--- src/rtl/mul_pkg.sv ---
// rtl/mul_pkg.sv - multiply opcodes, writeback state encoding and helpers
package mul_pkg;

  localparam logic [2:0] MUL_MUL   = 3'b000;
  localparam logic [2:0] MUL_MLA   = 3'b001;
  localparam logic [2:0] MUL_UMULL = 3'b100;
  localparam logic [2:0] MUL_UMLAL = 3'b101;
  localparam logic [2:0] MUL_SMULL = 3'b110;
  localparam logic [2:0] MUL_SMLAL = 3'b111;

  typedef enum logic [2:0] {
    ST_IDLE  = 3'd0,
    ST_ARM   = 3'd1,
    ST_WAIT  = 3'd2,
    ST_WR_LO = 3'd3,
    ST_WR_HI = 3'd4
  } wb_state_e;

  // Long forms (64-bit result, RdHi written) are identified by opcode bit 2.
  function automatic logic is_long(input logic [2:0] opcode);
    return opcode[2];
  endfunction

endpackage

--- src/rtl/mul_wb_if.sv ---
// rtl/mul_wb_if.sv - issue, result, register-file write and flag signals of mul_wb
// MUL_WB_DUAL_WR_EN adds write port B.
interface mul_wb_if #(
  parameter int RA_W = 4,
  parameter int DW   = 32
);
  logic            i_issue;
  logic [2:0]      i_opcode;
  logic [RA_W-1:0] i_rd_lo;
  logic [RA_W-1:0] i_rd_hi;
  logic            i_set_flags;
  logic            i_res_vld;
  logic [DW-1:0]   i_res_lo;
  logic [DW-1:0]   i_res_hi;
  logic            i_rf_gnt;
  logic            o_rf_we;
  logic [RA_W-1:0] o_rf_waddr;
  logic [DW-1:0]   o_rf_wdata;
  logic            o_flag_we;
  logic            o_flag_n;
  logic            o_flag_z;
  logic            o_busy;
`ifdef MUL_WB_DUAL_WR_EN
  logic            o_rf_we_b;
  logic [RA_W-1:0] o_rf_waddr_b;
  logic [DW-1:0]   o_rf_wdata_b;
`endif

  modport slave (
    input  i_issue, i_opcode, i_rd_lo, i_rd_hi, i_set_flags,
    input  i_res_vld, i_res_lo, i_res_hi, i_rf_gnt,
`ifdef MUL_WB_DUAL_WR_EN
    output o_rf_we_b, o_rf_waddr_b, o_rf_wdata_b,
`endif
    output o_rf_we, o_rf_waddr, o_rf_wdata,
    output o_flag_we, o_flag_n, o_flag_z, o_busy
  );

  modport master (
    output i_issue, i_opcode, i_rd_lo, i_rd_hi, i_set_flags,
    output i_res_vld, i_res_lo, i_res_hi, i_rf_gnt,
`ifdef MUL_WB_DUAL_WR_EN
    input  o_rf_we_b, o_rf_waddr_b, o_rf_wdata_b,
`endif
    input  o_rf_we, o_rf_waddr, o_rf_wdata,
    input  o_flag_we, o_flag_n, o_flag_z, o_busy
  );

endinterface

--- src/rtl/mul_flag_gen.sv ---
// rtl/mul_flag_gen.sv - N/Z flags of a 32-bit or 64-bit multiply result
module mul_flag_gen #(
  parameter int DW = 32
) (
  input  logic [DW-1:0] res_lo,
  input  logic [DW-1:0] res_hi,
  input  logic          long_op,
  output logic          flag_n,
  output logic          flag_z
);

  assign flag_n = long_op ? res_hi[DW-1] : res_lo[DW-1];
  assign flag_z = (res_lo == '0) && (!long_op || (res_hi == '0));

endmodule

--- src/rtl/mul_wb.sv ---
// rtl/mul_wb.sv - multiply writeback: latch destination at issue, write RdLo/RdHi, update N/Z
// MUL_WB_DUAL_WR_EN: long forms write RdHi on port B in the same cycle as RdLo.
module mul_wb
  import mul_pkg::*;
#(
  parameter int RA_W = 4,
  parameter int DW   = 32
) (
  input logic   clk,
  input logic   rst,
  input logic   en,
  mul_wb_if.slave bus
);

  wb_state_e       state_q, state_d;
  logic            long_q;
  logic            set_flags_q;
  logic [RA_W-1:0] rd_lo_q, rd_hi_q;
  logic [DW-1:0]   res_lo_q, res_hi_q;
  logic            gen_n, gen_z;

  logic            rf_we;
  logic [RA_W-1:0] rf_waddr;
  logic [DW-1:0]   rf_wdata;
  logic            flag_we, flag_n, flag_z;

  mul_flag_gen #(.DW(DW)) u_flag_gen (
    .res_lo  (res_lo_q),
    .res_hi  (res_hi_q),
    .long_op (long_q),
    .flag_n  (gen_n),
    .flag_z  (gen_z)
  );

  always_ff @(posedge clk or posedge rst) begin
    if (rst) begin
      state_q     <= ST_IDLE;
      long_q      <= 1'b0;
      set_flags_q <= 1'b0;
      rd_lo_q     <= '0;
      rd_hi_q     <= '0;
      res_lo_q    <= '0;
      res_hi_q    <= '0;
    end else if (en) begin
      state_q <= state_d;
      // Destination is only accepted from IDLE; an issue while busy is dropped.
      if (state_q == ST_IDLE && bus.i_issue) begin
        long_q      <= is_long(bus.i_opcode);
        set_flags_q <= bus.i_set_flags;
        rd_lo_q     <= bus.i_rd_lo;
        rd_hi_q     <= bus.i_rd_hi;
      end
      if (state_q == ST_WAIT && bus.i_res_vld) begin
        res_lo_q <= bus.i_res_lo;
        res_hi_q <= bus.i_res_hi;
      end
    end
  end

  always_comb begin
    state_d  = state_q;
    rf_we    = 1'b0;
    rf_waddr = '0;
    rf_wdata = '0;
    flag_we  = 1'b0;
    flag_n   = 1'b0;
    flag_z   = 1'b0;
`ifdef MUL_WB_DUAL_WR_EN
    bus.o_rf_we_b    = 1'b0;
    bus.o_rf_waddr_b = '0;
    bus.o_rf_wdata_b = '0;
`endif
    case (state_q)
      ST_IDLE:  if (bus.i_issue) state_d = ST_ARM;
      // Result valid seen in ARM is stale: the controller has not gone busy yet.
      ST_ARM:   state_d = ST_WAIT;
      ST_WAIT:  if (bus.i_res_vld) state_d = ST_WR_LO;
      ST_WR_LO: begin
        rf_we    = en;
        rf_waddr = rd_lo_q;
        rf_wdata = res_lo_q;
        flag_n   = gen_n;
        flag_z   = gen_z;
`ifdef MUL_WB_DUAL_WR_EN
        bus.o_rf_we_b    = en && long_q;
        bus.o_rf_waddr_b = long_q ? rd_hi_q : '0;
        bus.o_rf_wdata_b = long_q ? res_hi_q : '0;
        if (bus.i_rf_gnt) begin
          state_d = ST_IDLE;
          flag_we = en && set_flags_q;
        end
`else
        if (bus.i_rf_gnt) begin
          state_d = long_q ? ST_WR_HI : ST_IDLE;
          flag_we = en && set_flags_q && !long_q;
        end
`endif
      end
      ST_WR_HI: begin
        rf_we    = en;
        rf_waddr = rd_hi_q;
        rf_wdata = res_hi_q;
        flag_n   = gen_n;
        flag_z   = gen_z;
        if (bus.i_rf_gnt) begin
          state_d = ST_IDLE;
          flag_we = en && set_flags_q;
        end
      end
      default:  state_d = ST_IDLE;
    endcase
  end

  assign bus.o_rf_we    = rf_we;
  assign bus.o_rf_waddr = rf_waddr;
  assign bus.o_rf_wdata = rf_wdata;
  assign bus.o_flag_we  = flag_we;
  assign bus.o_flag_n   = flag_n;
  assign bus.o_flag_z   = flag_z;
  assign bus.o_busy     = (state_q != ST_IDLE);

endmodule

--- src/flat_wrapper.sv ---
// flat-port wrapper written by rule: the top's interface ports become plain ports
module mul_wb_flat import mul_pkg::*;
#(
  parameter int RA_W = 4,
  parameter int DW   = 32
)
  (clk, rst, en, bus_i_issue, bus_i_opcode, bus_i_rd_lo, bus_i_rd_hi, bus_i_set_flags, bus_i_res_vld, bus_i_res_lo, bus_i_res_hi, bus_i_rf_gnt, bus_o_rf_we, bus_o_rf_waddr, bus_o_rf_wdata, bus_o_flag_we, bus_o_flag_n, bus_o_flag_z, bus_o_busy);
  mul_wb_if #(.RA_W(RA_W), .DW(DW)) bus_i ();
  input logic clk;
  input logic rst;
  input logic en;
  input wire logic [$bits(bus_i.i_issue)-1:0] bus_i_issue;
  input wire logic [$bits(bus_i.i_opcode)-1:0] bus_i_opcode;
  input wire logic [$bits(bus_i.i_rd_lo)-1:0] bus_i_rd_lo;
  input wire logic [$bits(bus_i.i_rd_hi)-1:0] bus_i_rd_hi;
  input wire logic [$bits(bus_i.i_set_flags)-1:0] bus_i_set_flags;
  input wire logic [$bits(bus_i.i_res_vld)-1:0] bus_i_res_vld;
  input wire logic [$bits(bus_i.i_res_lo)-1:0] bus_i_res_lo;
  input wire logic [$bits(bus_i.i_res_hi)-1:0] bus_i_res_hi;
  input wire logic [$bits(bus_i.i_rf_gnt)-1:0] bus_i_rf_gnt;
  output wire logic [$bits(bus_i.o_rf_we)-1:0] bus_o_rf_we;
  output wire logic [$bits(bus_i.o_rf_waddr)-1:0] bus_o_rf_waddr;
  output wire logic [$bits(bus_i.o_rf_wdata)-1:0] bus_o_rf_wdata;
  output wire logic [$bits(bus_i.o_flag_we)-1:0] bus_o_flag_we;
  output wire logic [$bits(bus_i.o_flag_n)-1:0] bus_o_flag_n;
  output wire logic [$bits(bus_i.o_flag_z)-1:0] bus_o_flag_z;
  output wire logic [$bits(bus_i.o_busy)-1:0] bus_o_busy;
  assign bus_i.i_issue = bus_i_issue;
  assign bus_i.i_opcode = bus_i_opcode;
  assign bus_i.i_rd_lo = bus_i_rd_lo;
  assign bus_i.i_rd_hi = bus_i_rd_hi;
  assign bus_i.i_set_flags = bus_i_set_flags;
  assign bus_i.i_res_vld = bus_i_res_vld;
  assign bus_i.i_res_lo = bus_i_res_lo;
  assign bus_i.i_res_hi = bus_i_res_hi;
  assign bus_i.i_rf_gnt = bus_i_rf_gnt;
  assign bus_o_rf_we = bus_i.o_rf_we;
  assign bus_o_rf_waddr = bus_i.o_rf_waddr;
  assign bus_o_rf_wdata = bus_i.o_rf_wdata;
  assign bus_o_flag_we = bus_i.o_flag_we;
  assign bus_o_flag_n = bus_i.o_flag_n;
  assign bus_o_flag_z = bus_i.o_flag_z;
  assign bus_o_busy = bus_i.o_busy;
  mul_wb #(.RA_W(RA_W), .DW(DW)) u_core (.clk(clk), .rst(rst), .en(en), .bus(bus_i));
endmodule
--- config.mk ---
export PLATFORM = asap7
export DESIGN_NAME = mul_wb_flat
export DESIGN_NICKNAME = d
export VERILOG_FILES = /design/src/rtl/mul_pkg.sv /design/src/rtl/mul_wb_if.sv /design/src/rtl/mul_flag_gen.sv /design/src/rtl/mul_wb.sv /design/src/flat_wrapper.sv
export SDC_FILE = /design/constraint.sdc
export NUM_CORES = 1
export LEC_CHECK = 0
export BUFFER_PORTS_ARGS = -buffer_cell BUFx2_ASAP7_75t_R
export CAP_MARGIN = 20
export CORE_ASPECT_RATIO = 0.8
export CORE_MARGIN = 1.2
export CORE_UTILIZATION = 30
export CORNER = BC
export DETAILED_ROUTE_END_ITERATION = 7
export PLACE_DENSITY = 0.54
export SYNTH_ARGS = -nofsm -noshare
export SYNTH_HDL_FRONTEND = slang
export SYNTH_SLANG_ARGS = --single-unit
export TNS_END_PERCENT = 100
--- constraint.sdc ---
# times in ps, capacitances in fF
create_clock -name clk -period 180 [get_ports clk]
set_clock_uncertainty 5 [all_clocks]
set_input_delay 18 -clock clk [delete_from_list [all_inputs] [get_ports clk]]
set_output_delay 18 -clock clk [all_outputs]
set_load 10 [all_outputs]
Yosys cells after proc, flatten, opt, wreduce, memory -nomap -nowiden
Cells that the tools add are included.
{"block": "word_totals", "out_inout_bits": 41, "ff_bits": 77, "in_bits": 82, "word_cells": 45}
{"block": "op_classes", "n_mux": 15, "reduce_logical": 15, "n_eq_ne": 8}
{"op": "$logic_not A32 Y1", "n": 2}
{"op": "$pmux W32 S2", "n": 1}
{"op": "$mux W3", "n": 5}
{"op": "$pmux W3 S5", "n": 1}
{"op": "$ne A2 B2 Y1 const B", "n": 4}
{"op": "$pmux W4 S2", "n": 1}
{"op": "$eq A3 B2 Y1 const B", "n": 2}
{"op": "$mux W1", "n": 6}
{"op": "$logic_and A1 B1 Y1", "n": 5}
{"op": "$reduce_and A5 Y1", "n": 1}
{"op": "$reduce_and A2 Y1", "n": 2}
{"op": "$eq A3 B1 Y1 const B", "n": 1}
{"op": "$eq A3 B3 Y1 const B", "n": 1}
{"op": "$logic_not A3 Y1", "n": 1}
{"op": "$reduce_bool A3 Y1", "n": 1}
{"op": "$pmux W1 S2", "n": 1}
{"op": "$reduce_or A2 Y1", "n": 1}
{"op": "$logic_not A1 Y1", "n": 1}
{"op": "$logic_or A1 B1 Y1", "n": 1}

Logic depth before layout (Yosys ltp)
Gate-level depths: netlist (run 1).
{"block": "logic_depth", "word_depth": 4, "mapped_depth": 7, "depth_no_buf": 4}

Cells and area by module
Synthesis (run 1) repeated with hierarchy kept, for this count alone.
{"block": "hier_totals", "cells_unflattened": 500, "area_unflattened_um2": 65.187}
{"mod": "mul_wb", "seq_area_each_um2": 29.189, "cells_each": 478, "area_per_inst_um2": 62.898, "instances": 1}
{"mod": "mul_flag_gen", "seq_area_each_um2": 0.000, "cells_each": 22, "area_per_inst_um2": 2.289, "instances": 1}

Least setup slack after synthesis (run 1)
OpenSTA, ideal clock, no wires.
{"block": "synth_path", "path_kind": "reg2out", "startpoint": "register u_core.state_q[0]", "endpoint": "output bus_o_rf_wdata[10]", "path_stages_with_launch": 7, "n_path_buf": 3, "required_time_ps": 157.0, "t_arrival_ps": 174.6, "slack_ps": -17.6, "cell_sequence": "DFFASRHQNx1 > BUFx4f > NAND2x1 > OR2x2 > BUFx3 > BUFx2 > OAI22x1"}
{"block": "synth_via", "elab_chain_cells": 2, "word_cells_on_any_way": 3, "cone_classes": "eq/ne: 2; mux: 1"}
{"element": "start, declared", "line_no": "mul_wb.sv:15", "text": "wb_state_e state_q, state_d;"}
{"element": "start signal, assigned", "line_no": "mul_wb.sv:45", "text": "state_q <= state_d;"}
{"element": "$eq A3 B3 Y1 or $eq A3 B2 Y1 (tied branches)", "line_no": "mul_wb.sv:73", "text": "case (state_q)"}
{"element": "$pmux W32 S2 (*)", "line_no": "mul_wb.sv:73"}
{"element": "end, declared", "line_no": "flat_wrapper.sv:23", "text": "output wire logic [$bits(bus_i.o_rf_wdata)-1:0] bus_o_rf_wdata;"}
Mark *: on every way between the ends. The rest lies on a longest branch, timed or not.

Worst setup path in the final report (run 1)
{"block": "layout_path", "startpoint": "register u_core.state_q[1]", "endpoint": "output bus_o_flag_z"}
{"block": "layout_via", "elab_chain_cells": 3, "word_cells_on_any_way": 4, "cone_classes": "eq/ne: 2; mux: 1; reduce/logical: 1"}
{"element": "$eq A3 B2 Y1 or $eq A3 B3 Y1 (tied branches)", "line_no": "mul_wb.sv:73"}
{"element": "$reduce_or A2 Y1 (no line) (*)"}
{"element": "$mux W1 (*)", "line_no": "mul_wb.sv:73"}
{"element": "end, declared", "line_no": "flat_wrapper.sv:26", "text": "output wire logic [$bits(bus_i.o_flag_z)-1:0] bus_o_flag_z;"}
Marks and branches as above.

==> summary.md, run 1 <==
| Metric | Value |
|---|---|
| Status | `finished with violations` |
| Failing checks | `negative hold slack, negative setup slack` |
| Core area | `186 um^2` |
| Drt first pass iters | `4` |
| Max Fclk | `4.27 GHz` |
| Std-Cell Rows | `45` |
| Final Slew Violations | `0` |
| Peak supply drop | `16.2 mV` |
| Final core occ | `57.9%` |
| CTS tree | `built` |
| Least-Margin Pin Slew | `48.0 ps` |
| Worst-path clk slew | `19 ps` |
| Post-synthesis cell count | `344` |
| Cell taking the most area after synthesis | `DFFASRHQNx1` |
| Worst min-delay path class | `input pin to flop` |
| DRC | `0` |
| CP startpoint kind | `flop` |
| Num CTS Buffers | `9` |
| Post-route ant nets | `0` |
| Synth Area per Inst | `0.166 um^2` |
| DR iter-0 viols | `102` |
| Fin nets | `938` |
| Fin crit share | `130%` |
| Clk buf depth | `2` |
| Min Hold Slack | `-0.680 ps` |
| Worst EP required | `157 ps` |
| Crit path buf inv count | `1` |
| Sequential element share of the synthesized area | `51.2%` |
| Placer Congestion | `0.543` |
| RSZ-0062 raised after global routing | `true` |
| Total Routing Usage GR | `7.92%` |
| Final instance area | `108 um^2` |
| Die width | `17.8 um` |
| Synthesized flop and latch total | `77` |
| Commonest non-fill, non-tap cell in the layout | `BUFx2` |
| Fraction of layout cells with a size suffix above 1 | `72.6%` |
| CTS root buf | `BUFx4` |
| Endpoint arrival time on the critical path | `211 ps` |
| Most frequent cells in the layout | `279 x BUFx2, 90 x BUFx3, 77 x DFFASRHQNx1, 77 x TIEHIx1, 76 x OA21x2` |
| Routed WL per cell | `1.86 um` |
| Final worst slack | `-53.9 ps` |
| Crit Path Max Fanout | `6` |
| DR vias | `5678` |
| Synth top area share | `51.2%` |
| CP peak stage delay | `56 ps` |
| Routed vias/inst | `5.97` |
| Min cycle time layout | `234 ps` |
| CP cell instances | `NAND2x1, OR2x6, NAND2x2, OA211x2, BUFx6f` |
| Power Density | `49800 mW/mm^2` |
| Synthesis Warnings | `1` |
| Die ar. | `263 um^2` |
| Skew-Pair Late Insertion Delay | `47 ps` |
| First-pass GRT wire length | `2650 um` |
| Vias in the first global route | `5365` |
| Slowest cell on the critical path | `DFFASRHQNx1` |
| Synth top area cells | `DFFASRHQNx1 51%, OA21x2 14%, NAND2x1 12%` |
| Die Ht | `14.7 um` |
| # IOs | `123` |
| Max Cap Viol | `0` |
| Hold Violations, Final | `1` |
| Dpl hpwl | `1150 um` |
| Worst Setup Path Type | `flop to primary output` |
| Worst path top cell family by delay | `flip-flops` |
| Placed Area | `78.9 um^2` |
| Relative slew margins | `85.0%` |
| Drt total wl | `1770 um` |
| Area Growth Syn to Fin | `89.0%` |
| Inserted Diodes | `0` |
| Final count of negative-setup-slack endpoints | `116` |
| Largest net degree at the start of global routing | `29` |
| Initial Utilization | `30.6%` |
| Syn Std Cell Area | `57.1 um^2` |
| Grt ovf | `0` |
| I/O Buffers | `120` |
| Yosys cell types | `25` |
| Total clock sinks | `77` |
| P_leak | `70.4 nW` |
| Worst Setup End Kind | `primary output` |
| Htree depth | `3` |
-- power breakdown --
part / internal [mW] / total, mW / switching, mW
clock: 0.168 / 0.409 / 0.240
sequential: 1.12 / 1.33 / 0.202
combinational: 1.82 / 3.64 / 1.83
-- cells by family after synthesis --
family                 count (synthesis)  share of synthesized area, %
buffers and inverters                 34                          6.21
and+or+nand+nor                      111                          18.0
DFF                                   77                          51.2
AOI/OAI and AO/OA                    121                          24.6
other                                  1                        0.0767
-- metrics by stage --
stage                     power, mW  std cells  setup slack [ps]  setup TNS (ps)
final                          5.37        951             -53.9           -3706
after global placement         4.09        707             -12.6            -398
after global routing           5.52        951             -60.6           -4330
after CTS                      5.27        901             -54.6           -3378
after detailed placement       4.09        707             -11.1            -380
after floorplan                3.30        420             -1.96           -41.9
-- cells in the mapped netlist --
master and count:
AND2x2 2, AND3x1 2, AND4x1 11, AND5x1 9, AO21x1 4, AO22x1 1, AOI211x1 1, AOI21x1 1
BUFx12f 5, BUFx2 6, BUFx3 10, BUFx4f 2, BUFx6f 2, DFFASRHQNx1 77, INVx1 9, NAND2x1 77
NAND2x2 2, NOR2x1 5, OA211x2 2, OA21x2 76, OAI22x1 36, OR2x2 1, OR3x1 1, OR4x1 1
TIEHIx1 1
-- state kept, by name (all words and copies together) (netlist names) --
name and flops:
u_core.long_q 1, u_core.res_lo_q 32, u_core.rd_hi_q 4, u_core.set_flags_q 1, u_core.res_hi_q 32, u_core.state_q 3
u_core.rd_lo_q 4
-- tightest hold or removal path: stages --
cell	delay (ps)
BUFx2	11
AOI211x1	15
NOR2x1	12
AOI21x1	9
-- per-layer routing --
layer / routed length [um] / global-route usage, %
M7: 0 / 0
M6: 0 / 0
M5: 79 / 2.44
M4: 148 / 2.58
M3: 875 / 16.0
M2: 669 / 17.6
-- layout make-up --
class	instances	area [um^2]
fillers	908	78.5
inverters	9	0.408
multi-input cells	232	28.9
well taps	90	2.62
flip-flops and latches	77	29.2
clock buffers	11	1.17
tie cells	77	3.37
clock inverters	5	0.423
repair buffers	450	41.7
-- repair_timing --
item | 4_1_cts | 5_1_grt
endpoints found under the setup margin | 104 | 118
hold buffers | 151 | 48
resized for setup | 220 | 37
cloned | 13 | 3
pin swaps | 26 | 16
setup buffers | 14 | 3
endpoints found under the hold margin | 135 | 48
-- worst paths after layout --
check	endpoint	cells after the start	startpoint	slack, ps
min in group asynchronous	u_core.res_hi_q[14]	5	rst	7
min reg2reg	u_core.rd_lo_q[2]	2	u_core.rd_lo_q[2]	45
max reg2reg	u_core.res_hi_q[17]	6	u_core.state_q[1]	-33
max	bus_o_flag_z	5	u_core.state_q[1]	-54
min	u_core.state_q[1]	4	bus_i_res_vld	-0.7
max in group asynchronous	u_core.rd_hi_q[0]	5	rst	139
Note: power is estimated with default switching activity, not from simulation.
==> run 2: changes to the inputs <==
--- a/config.mk
+++ b/config.mk
@@ -9,10 +9,11 @@
 export CAP_MARGIN = 20
 export CORE_ASPECT_RATIO = 0.8
 export CORE_MARGIN = 1.2
-export CORE_UTILIZATION = 30
+export CORE_UTILIZATION = 44
 export CORNER = BC
 export DETAILED_ROUTE_END_ITERATION = 7
-export PLACE_DENSITY = 0.54
+export PLACE_DENSITY = 0.72
+export RECOVER_POWER = 25
 export SYNTH_ARGS = -nofsm -noshare
 export SYNTH_HDL_FRONTEND = slang
 export SYNTH_SLANG_ARGS = --single-unit
==> constraint.sdc (replaced) <==
# times in ps, capacitances in fF
create_clock -name clk -period 180 [get_ports clk]
set_clock_uncertainty 5 [all_clocks]
set_input_delay 18 -clock clk [delete_from_list [all_inputs] [get_ports clk]]
set_output_delay 18 -clock clk [all_outputs]
set_load 5 [all_outputs]
==> run 2 against run 1 <==
Die area shrank 27%; count of clock-buffer cells in the layout up 1; fmax decreased by 1.7%; combinational power fell by 7.4%; hold slack gained 2.5 ps; worst setup slack got worse by 4.0 ps; non-clock buffer count increased by 31; cell area is 2.0% higher; the flow finishes with violations (negative setup slack); flip-flop and latch count did not move; cell count rose by 1.6%; critical endpoint is now bus_o_flag_we; critical path depth rose by 2; wire length grew 19%; largest cell class unchanged.
==> summary.md, run 2 (synthesized netlist as in run 1, its figures left out) <==
| Metric | Value |
|---|---|
| Grt M2 use | `22.8% (+5.2 points)` |
| Max Cap Viol | `0 (unchanged)` |
| Max Fclk | `4.20 GHz (-1.7%)` |
| Hold Violations, Final | `0 (-1)` |
| Min cycle time layout | `238 ps (+4.03 ps)` |
| Worst Setup Path Type | `flop to primary output` |
| P_leak | `74.7 nW (+6.0%)` |
| Routed WL per cell | `2.19 um (+17%)` |
| Combinational cell fraction of total power | `65.2% (-2.5 points)` |
| Fillcell total | `406 (-55%)` |
| Min Hold Slack | `1.82 ps (+2.50 ps)` |
| Crit Path Max Fanout | `5 (-1)` |
| Worst min-delay path class | `input pin to flop` |
| CTS root buf | `BUFx4` |
| Failing checks | `negative setup slack` |
| DRC | `0 (unchanged)` |
| Inserted Diodes | `0 (unchanged)` |
| Reg2Reg Depth | `10 (+4)` |
| CP Depth | `7 (+2)` |
| Htree depth | `3 (unchanged)` |
| GR peak layer | `M3` |
| I/O Buffers | `120 (unchanged)` |
| Die Ht | `12.6 um (-15%)` |
| Grt ovf | `0 (unchanged)` |
| Std-Cell Rows | `37 (-18%)` |
| Placer Congestion | `0.559 (+3.1%)` |
| CTS tree | `built` |
| Endpoint arrival time on the critical path | `215 ps (+4 ps)` |
| Area Growth Syn to Fin | `92.8%` |
| Clock share of power | `8.9% (+1.3 points)` |
| Total clock sinks | `77 (unchanged)` |
| Post-route ant nets | `0 (unchanged)` |
| Worst-path clk slew | `18 ps (about the same)` |
| Relative slew margins | `64.5% (-21 points)` |
| Skew-Pair Late Insertion Delay | `49 ps (about the same)` |
| Internal | `3.15 mW (+1.4%)` |
| Setup TNS | `-4881 ps (-1176 ps)` |
| Die ar. | `190 um^2 (-27%)` |
| Total Routing Usage GR | `11.1% (+3.2 points)` |
| Least-Margin Pin Slew | `114 ps (+65.6 ps)` |
| Commonest non-fill, non-tap cell in the layout | `BUFx2` |
| Num CTS Buffers | `9 (unchanged)` |
| CP cell instances | `BUFx3, NAND2x2, OR2x6, BUFx6f, NAND2x2, AND5x1, BUFx3` |
| Drt first pass iters | `4 (unchanged)` |
| Switching power | `2.01 mW (-11%)` |
| Hold depth | `4 (unchanged)` |
| M4 Track Usage GR | `4.55% (+2.0 points)` |
| DR vias | `6127 (+7.9%)` |
| DR iter-0 viols | `85 (-17%)` |
| Peak supply drop | `12.5 mV (-23%)` |
| CP peak stage delay | `45 ps (-11 ps)` |
| Drt total wl | `2120 um (+19%)` |
| # IOs | `123 (unchanged)` |
| Final count of negative-setup-slack endpoints | `116 (unchanged)` |
| RSZ-0062 raised after global routing | `true` |
| R2R setup slack | `-52 ps (-18 ps)` |
| Die width | `15.1 um (-15%)` |
| CP startpoint kind | `flop` |
| Dpl hpwl | `1040 um (-9.8%)` |
| Core area | `126 um^2 (-32%)` |
| Clk buf depth | `2 (unchanged)` |
| Worst path top cell family by delay | `simple AND/OR/NAND/NOR gates` |
| Worst Setup End Kind | `primary output` |
| Top Registers | `u_core.res_hi_q: 32 flops, u_core.res_lo_q: 32 flops` |
| Crit path buf inv count | `3 (+2)` |
| Vias in the first global route | `5507 (+2.6%)` |
| Final worst slack | `-58.0 ps (-4.03 ps)` |
| Slowest cell on the critical path | `DFFASRHQNx1` |
| Status | `finished with violations` |
| Fin crit share | `132% (+2.2 points)` |
| Power Density | `46900 mW/mm^2 (-5.9%)` |
| Routed vias/inst | `6.34 (+6.2%)` |
| First-pass GRT wire length | `2690 um (+1.7%)` |
| Initial Utilization | `45.2% (+15 points)` |
| Final Slew Violations | `0 (unchanged)` |
| Largest net degree at the start of global routing | `36 (+24%)` |
| M3 Use GR | `23.5% (+7.5 points)` |
| Switching share of power | `39.0% (-3.2 points)` |
| Fraction of layout cells with a size suffix above 1 | `73.5% (+0.95 points)` |
| Worst EP required | `157 ps (about the same)` |
| Flop pwr share | `25.9% (+1.2 points)` |
| Most frequent cells in the layout | `287 x BUFx2, 129 x BUFx3, 77 x DFFASRHQNx1, 77 x TIEHIx1, 76 x OA21x2` |
| Fin nets | `969 (+3.3%)` |
## run 2: cell types whose count changed in the layout (fill, tap and decap cells not counted), moves of 4 or more
cell     delta
BUFx3      +39
BUFx2       +8
BUFx12f     +4
BUFx6f     -16
## run 2: what timing repair did
action | in CTS | in global routing
gates resized for setup | 151 | 86
setup buffers | 30 | 25
pin swaps | 29 | 29
hold buffers | 148 | 58
setup endpoints to repair | 113 | 118
gates cloned | 12 | 6
hold endpoints to repair | 95 | 54
## run 2: worst reg2reg max path: cells and delay by family (launching register included)
kind | cells | stage delay [ps]
AOI/OAI and AO/OA | 1 | 16
DFF | 1 | 45
and+or+nand+nor | 3 | 56
buffers and inverters | 6 | 98
## run 2: per-layer routing
metal  vias to the layer above  part of all wire [%]  wire, um
M7                           -                     0         0
M6                           0                     0         0
M2                        3337                    31       646
M5                           0                   3.7        78
M1                        2224                     -         -
M3                         484                    54      1150
M4                          82                    12       247
## run 2: path summary, 6_finish.rpt
check | to | from
max | bus_o_flag_we | u_core.state_q[0]
min | u_core.res_lo_q[10] | bus_i_res_lo[10]
max reg2reg | u_core.res_lo_q[22] | u_core.state_q[0]
min reg2reg | u_core.rd_lo_q[3] | u_core.rd_lo_q[3]
max in group asynchronous | u_core.res_hi_q[26] | rst
min in group asynchronous | u_core.res_hi_q[18] | rst
## run 2: through the flow
step                      setup slack (ps)  area (um^2)  utilization (%)  instances  power (mW)
after floorplan                      -4.37         60.4                -        420        2.92
after global placement               -12.1         76.7             60.8        680        3.64
after detailed placement             -13.2         76.7             60.8        680        3.66
after CTS                            -50.7         99.4             78.7        885        4.73
after global routing                 -63.6          110             87.1        966        5.27
final                                -58.0          110             87.1        966        5.16
## run 2: power groups by stage
stage | Sequential (mW) | Combinational [mW] | Clock, mW
global placement | 1.34 | 2.31 | 0
detailed placement | 1.34 | 2.32 | 0
CTS | 1.31 | 2.97 | 0.449
floorplan | 1.46 | 1.46 | 0
global route | 1.35 | 3.45 | 0.471
finish | 1.34 | 3.37 | 0.458
## run 2: area by class of cell
cell class	count	area (um^2)	area share [%]
clock inverters	4	0.539	0.490
clock buffers	12	1.46	1.33
repair buffers	481	44.0	40.0
flip-flops and latches	77	29.2	26.5
inverters	9	0.394	0.358
multi-input cells	232	28.9	26.2
tie cells	77	3.37	3.06
well taps	74	2.16	1.96
==> run 3: changes to the inputs <==
--- a/config.mk
+++ b/config.mk
@@ -12,6 +12,7 @@
 export CORE_UTILIZATION = 44
 export CORNER = BC
 export DETAILED_ROUTE_END_ITERATION = 7
+export GPL_TIMING_DRIVEN = 0
 export PLACE_DENSITY = 0.72
 export RECOVER_POWER = 25
 export SYNTH_ARGS = -nofsm -noshare
==> run 3 against run 2 <==
Die area did not move; non-clock buffer count down 50; flip-flop and latch count is the same; critical endpoint is now bus_o_flag_z; sequential share of layout area increased by 2.9 points; global-route usage decreased by 1.4 points; the run still ends with negative setup slack unresolved; highest routed layer unchanged; core utilization is 8.7 points lower; critical path depth fell by 2.
==> summary.md, run 3 (synthesized netlist as in run 1, its figures left out) <==
| Metric | Value |
|---|---|
| Status | `finished with violations` |
| Failing checks | `negative setup slack` |
| R2R setup slack | `-38 ps (+14 ps)` |
| Total Routing Usage GR | `9.79% (-1.4 points)` |
| CTS tree | `built` |
| Vias in the first global route | `4924 (-11%)` |
| Final core occ | `78.5% (-8.7 points)` |
| Fraction of layout cells with a size suffix above 1 | `64.1% (-9.4 points)` |
| Slowest cell on the critical path | `DFFASRHQNx1` |
| Routed vias/inst | `6.29 (-0.77%)` |
| Peak supply drop | `11.3 mV (-9.5%)` |
| Area Growth Syn to Fin | `73.6%` |
| Fin crit share | `133% (+1.1 points)` |
| DR vias | `5765 (-5.9%)` |
| Launch point of the worst reg-to-reg path | `u_core.state_q[0]` |
| I/O Buffers | `120 (unchanged)` |
| Die width | `15.1 um (unchanged)` |
| RSZ-0062 raised after global routing | `true` |
| Fillcell total | `506 (+25%)` |
| DRC | `0 (unchanged)` |
| CP startpoint kind | `flop` |
| Final instance area | `99.1 um^2 (-9.9%)` |
| Core area | `126 um^2 (unchanged)` |
| Drt total wl | `1810 um (-15%)` |
| M4 wire length | `218 um (-12%)` |
| Worst Setup End Kind | `primary output` |
| Commonest non-fill, non-tap cell in the layout | `BUFx2` |
| DR iter-0 viols | `96 (+13%)` |
| M2 wire length | `597 um (-7.6%)` |
| Final Slew Violations | `0 (unchanged)` |
| P_leak | `60.9 nW (-18%)` |
| Routed WL per cell | `1.97 um (-9.9%)` |
| Worst EP required | `157 ps (about the same)` |
| Drt first pass iters | `3 (-1)` |
| CTS root buf | `BUFx4` |
| # IOs | `123 (unchanged)` |
| Min cycle time layout | `240 ps (+2.01 ps)` |
| Crit Path Max Fanout | `3 (-2)` |
| Top Registers | `u_core.res_hi_q: 32 flops, u_core.res_lo_q: 32 flops` |
| Reg2Reg Depth | `9 (-1)` |
| Post-route ant nets | `0 (unchanged)` |
| Hold Violations, Final | `0 (unchanged)` |
| Clk buf depth | `2 (unchanged)` |
| Inserted Diodes | `0 (unchanged)` |
| Largest net degree at the start of global routing | `45 (+25%)` |
| Relative slew margins | `28.5% (-36 points)` |
| Worst-path clk slew | `19 ps (about the same)` |
| Die ar. | `190 um^2 (unchanged)` |
| Worst min-delay path class | `input pin to flop` |
| Hold depth | `4 (unchanged)` |
| CP peak stage delay | `52 ps (+6 ps)` |
| Final worst slack | `-60.0 ps (-2.01 ps)` |
| Num CTS Buffers | `9 (unchanged)` |
| Endpoint arrival time on the critical path | `217 ps (+2 ps)` |
| Worst Setup Path Type | `flop to primary output` |
| Final count of negative-setup-slack endpoints | `109 (-6.0%)` |
| Initial Utilization | `45.2% (unchanged)` |
| Placed Area | `71.7 um^2 (-6.6%)` |
| Placer Congestion | `0.553 (-1.1%)` |
| Htree depth | `3 (unchanged)` |
| Final Power | `4.31 mW (-16%)` |
| Least-Margin Pin Slew | `229 ps (+115 ps)` |
| Power Density | `43500 mW/mm^2 (-7.3%)` |
| Fin nets | `919 (-5.2%)` |
| Total clock sinks | `77 (unchanged)` |
| CP cell instances | `AND4x1, AND5x1, AND4x1, OA211x2, BUFx6f` |
| Worst Min Path Start | `bus_i_res_lo[3]` |
| Skew-Pair Late Insertion Delay | `50 ps (about the same)` |
| Dpl hpwl | `1040 um (+0.81%)` |
| Most frequent cells in the layout | `307 x BUFx2, 83 x BUFx3, 77 x DFFASRHQNx1, 77 x TIEHIx1, 76 x OA21x2` |
| First-pass GRT wire length | `2350 um (-13%)` |
| Top cell by count, worst path | `AND4x1` |
| Std-Cell Rows | `37 (unchanged)` |
| RR Endpoint | `u_core.res_hi_q[21]` |
| Worst Hold End | `u_core.res_lo_q[3]` |
| Grt ovf | `0 (unchanged)` |
| M3 routed wirelength | `910 um (-21%)` |
| Max Fclk | `4.17 GHz (-0.84%)` |
| Die Ht | `12.6 um (unchanged)` |
| Max Cap Viol | `0 (unchanged)` |
## run 3: changes by cell type in the layout (fill, tap and decap cells not counted), sizes merged
cell	delta
INV	+3
CKINVDC	-1
BUF	-52
## run 3: layout make-up
| class | instances | area (um^2) | area share (%) |
|---|---|---|---|
| Buffer | 24 | 4.29 | 4.33 |
| Clock buffer | 10 | 0.991 | 1.00 |
| Clock inverter | 6 | 0.467 | 0.471 |
| Inverter | 9 | 0.394 | 0.397 |
| Multi-Input combinational cell | 232 | 25.1 | 25.3 |
| Sequential cell | 77 | 29.2 | 29.5 |
| Tap cell | 74 | 2.16 | 2.18 |
| Tie cell | 77 | 3.37 | 3.40 |
| Timing Repair Buffer | 407 | 33.1 | 33.4 |
## run 3: where the power goes
part	internal, mW	leakage, nW	switching [mW]
Combinational	1.32	50.4	1.18
Clock	0.145	1.05	0.240
Sequential	1.12	9.51	0.297
## run 3: through the flow
stage	setup TNS (ps)	setup slack (ps)	hold slack, ps	cells
after global placement	-3225	-29.9	29.3	614
after floorplan	-131	-4.37	17.9	420
final	-4250	-60.0	1.69	916
after global routing	-4859	-65.7	-0.637	916
after detailed placement	-1372	-30.0	29.4	615
after CTS	-3173	-58.9	-23.2	810
## run 3: worst max-delay path by stage
stage	endpoint	start	cells after the start
CTS	bus_o_flag_z	u_core.res_lo_q[3]	5
floorplan	bus_o_rf_wdata[10]	u_core.state_q[0]	5
global placement	bus_o_rf_wdata[19]	u_core.state_q[0]	6
detailed placement	bus_o_rf_wdata[15]	u_core.state_q[0]	6
finish	bus_o_flag_z	u_core.res_hi_q[23]	5
global route	bus_o_flag_z	u_core.res_lo_q[3]	5
## run 3: critical path: cells and delay by family (launching register included)
family	cells	cell delay (ps)
flip-flops	1	52
AND/OR/NAND/NOR	3	80
buffers and inverters	1	14
AO/OA/AOI/OAI	1	20
## run 3: routing by layer
metal  track usage [%]  part of all wire, %  vias to the layer above
M3                19.1                   50                      463
M2                21.4                   33                     3100
M1                   -                    -                     2124
M6                   0                    0                        0
M7                   0                    0                        -
M5                3.59                  4.5                        0
M4                4.14                   12                       78
## run 3: what timing repair did
item                       CTS  global route
setup endpoints to repair  110           110
resized for setup           84            49
setup buffers               40             9
pin swaps                   11            18
gates cloned                 3            10
hold buffers               136            90
hold endpoints to repair   110           109
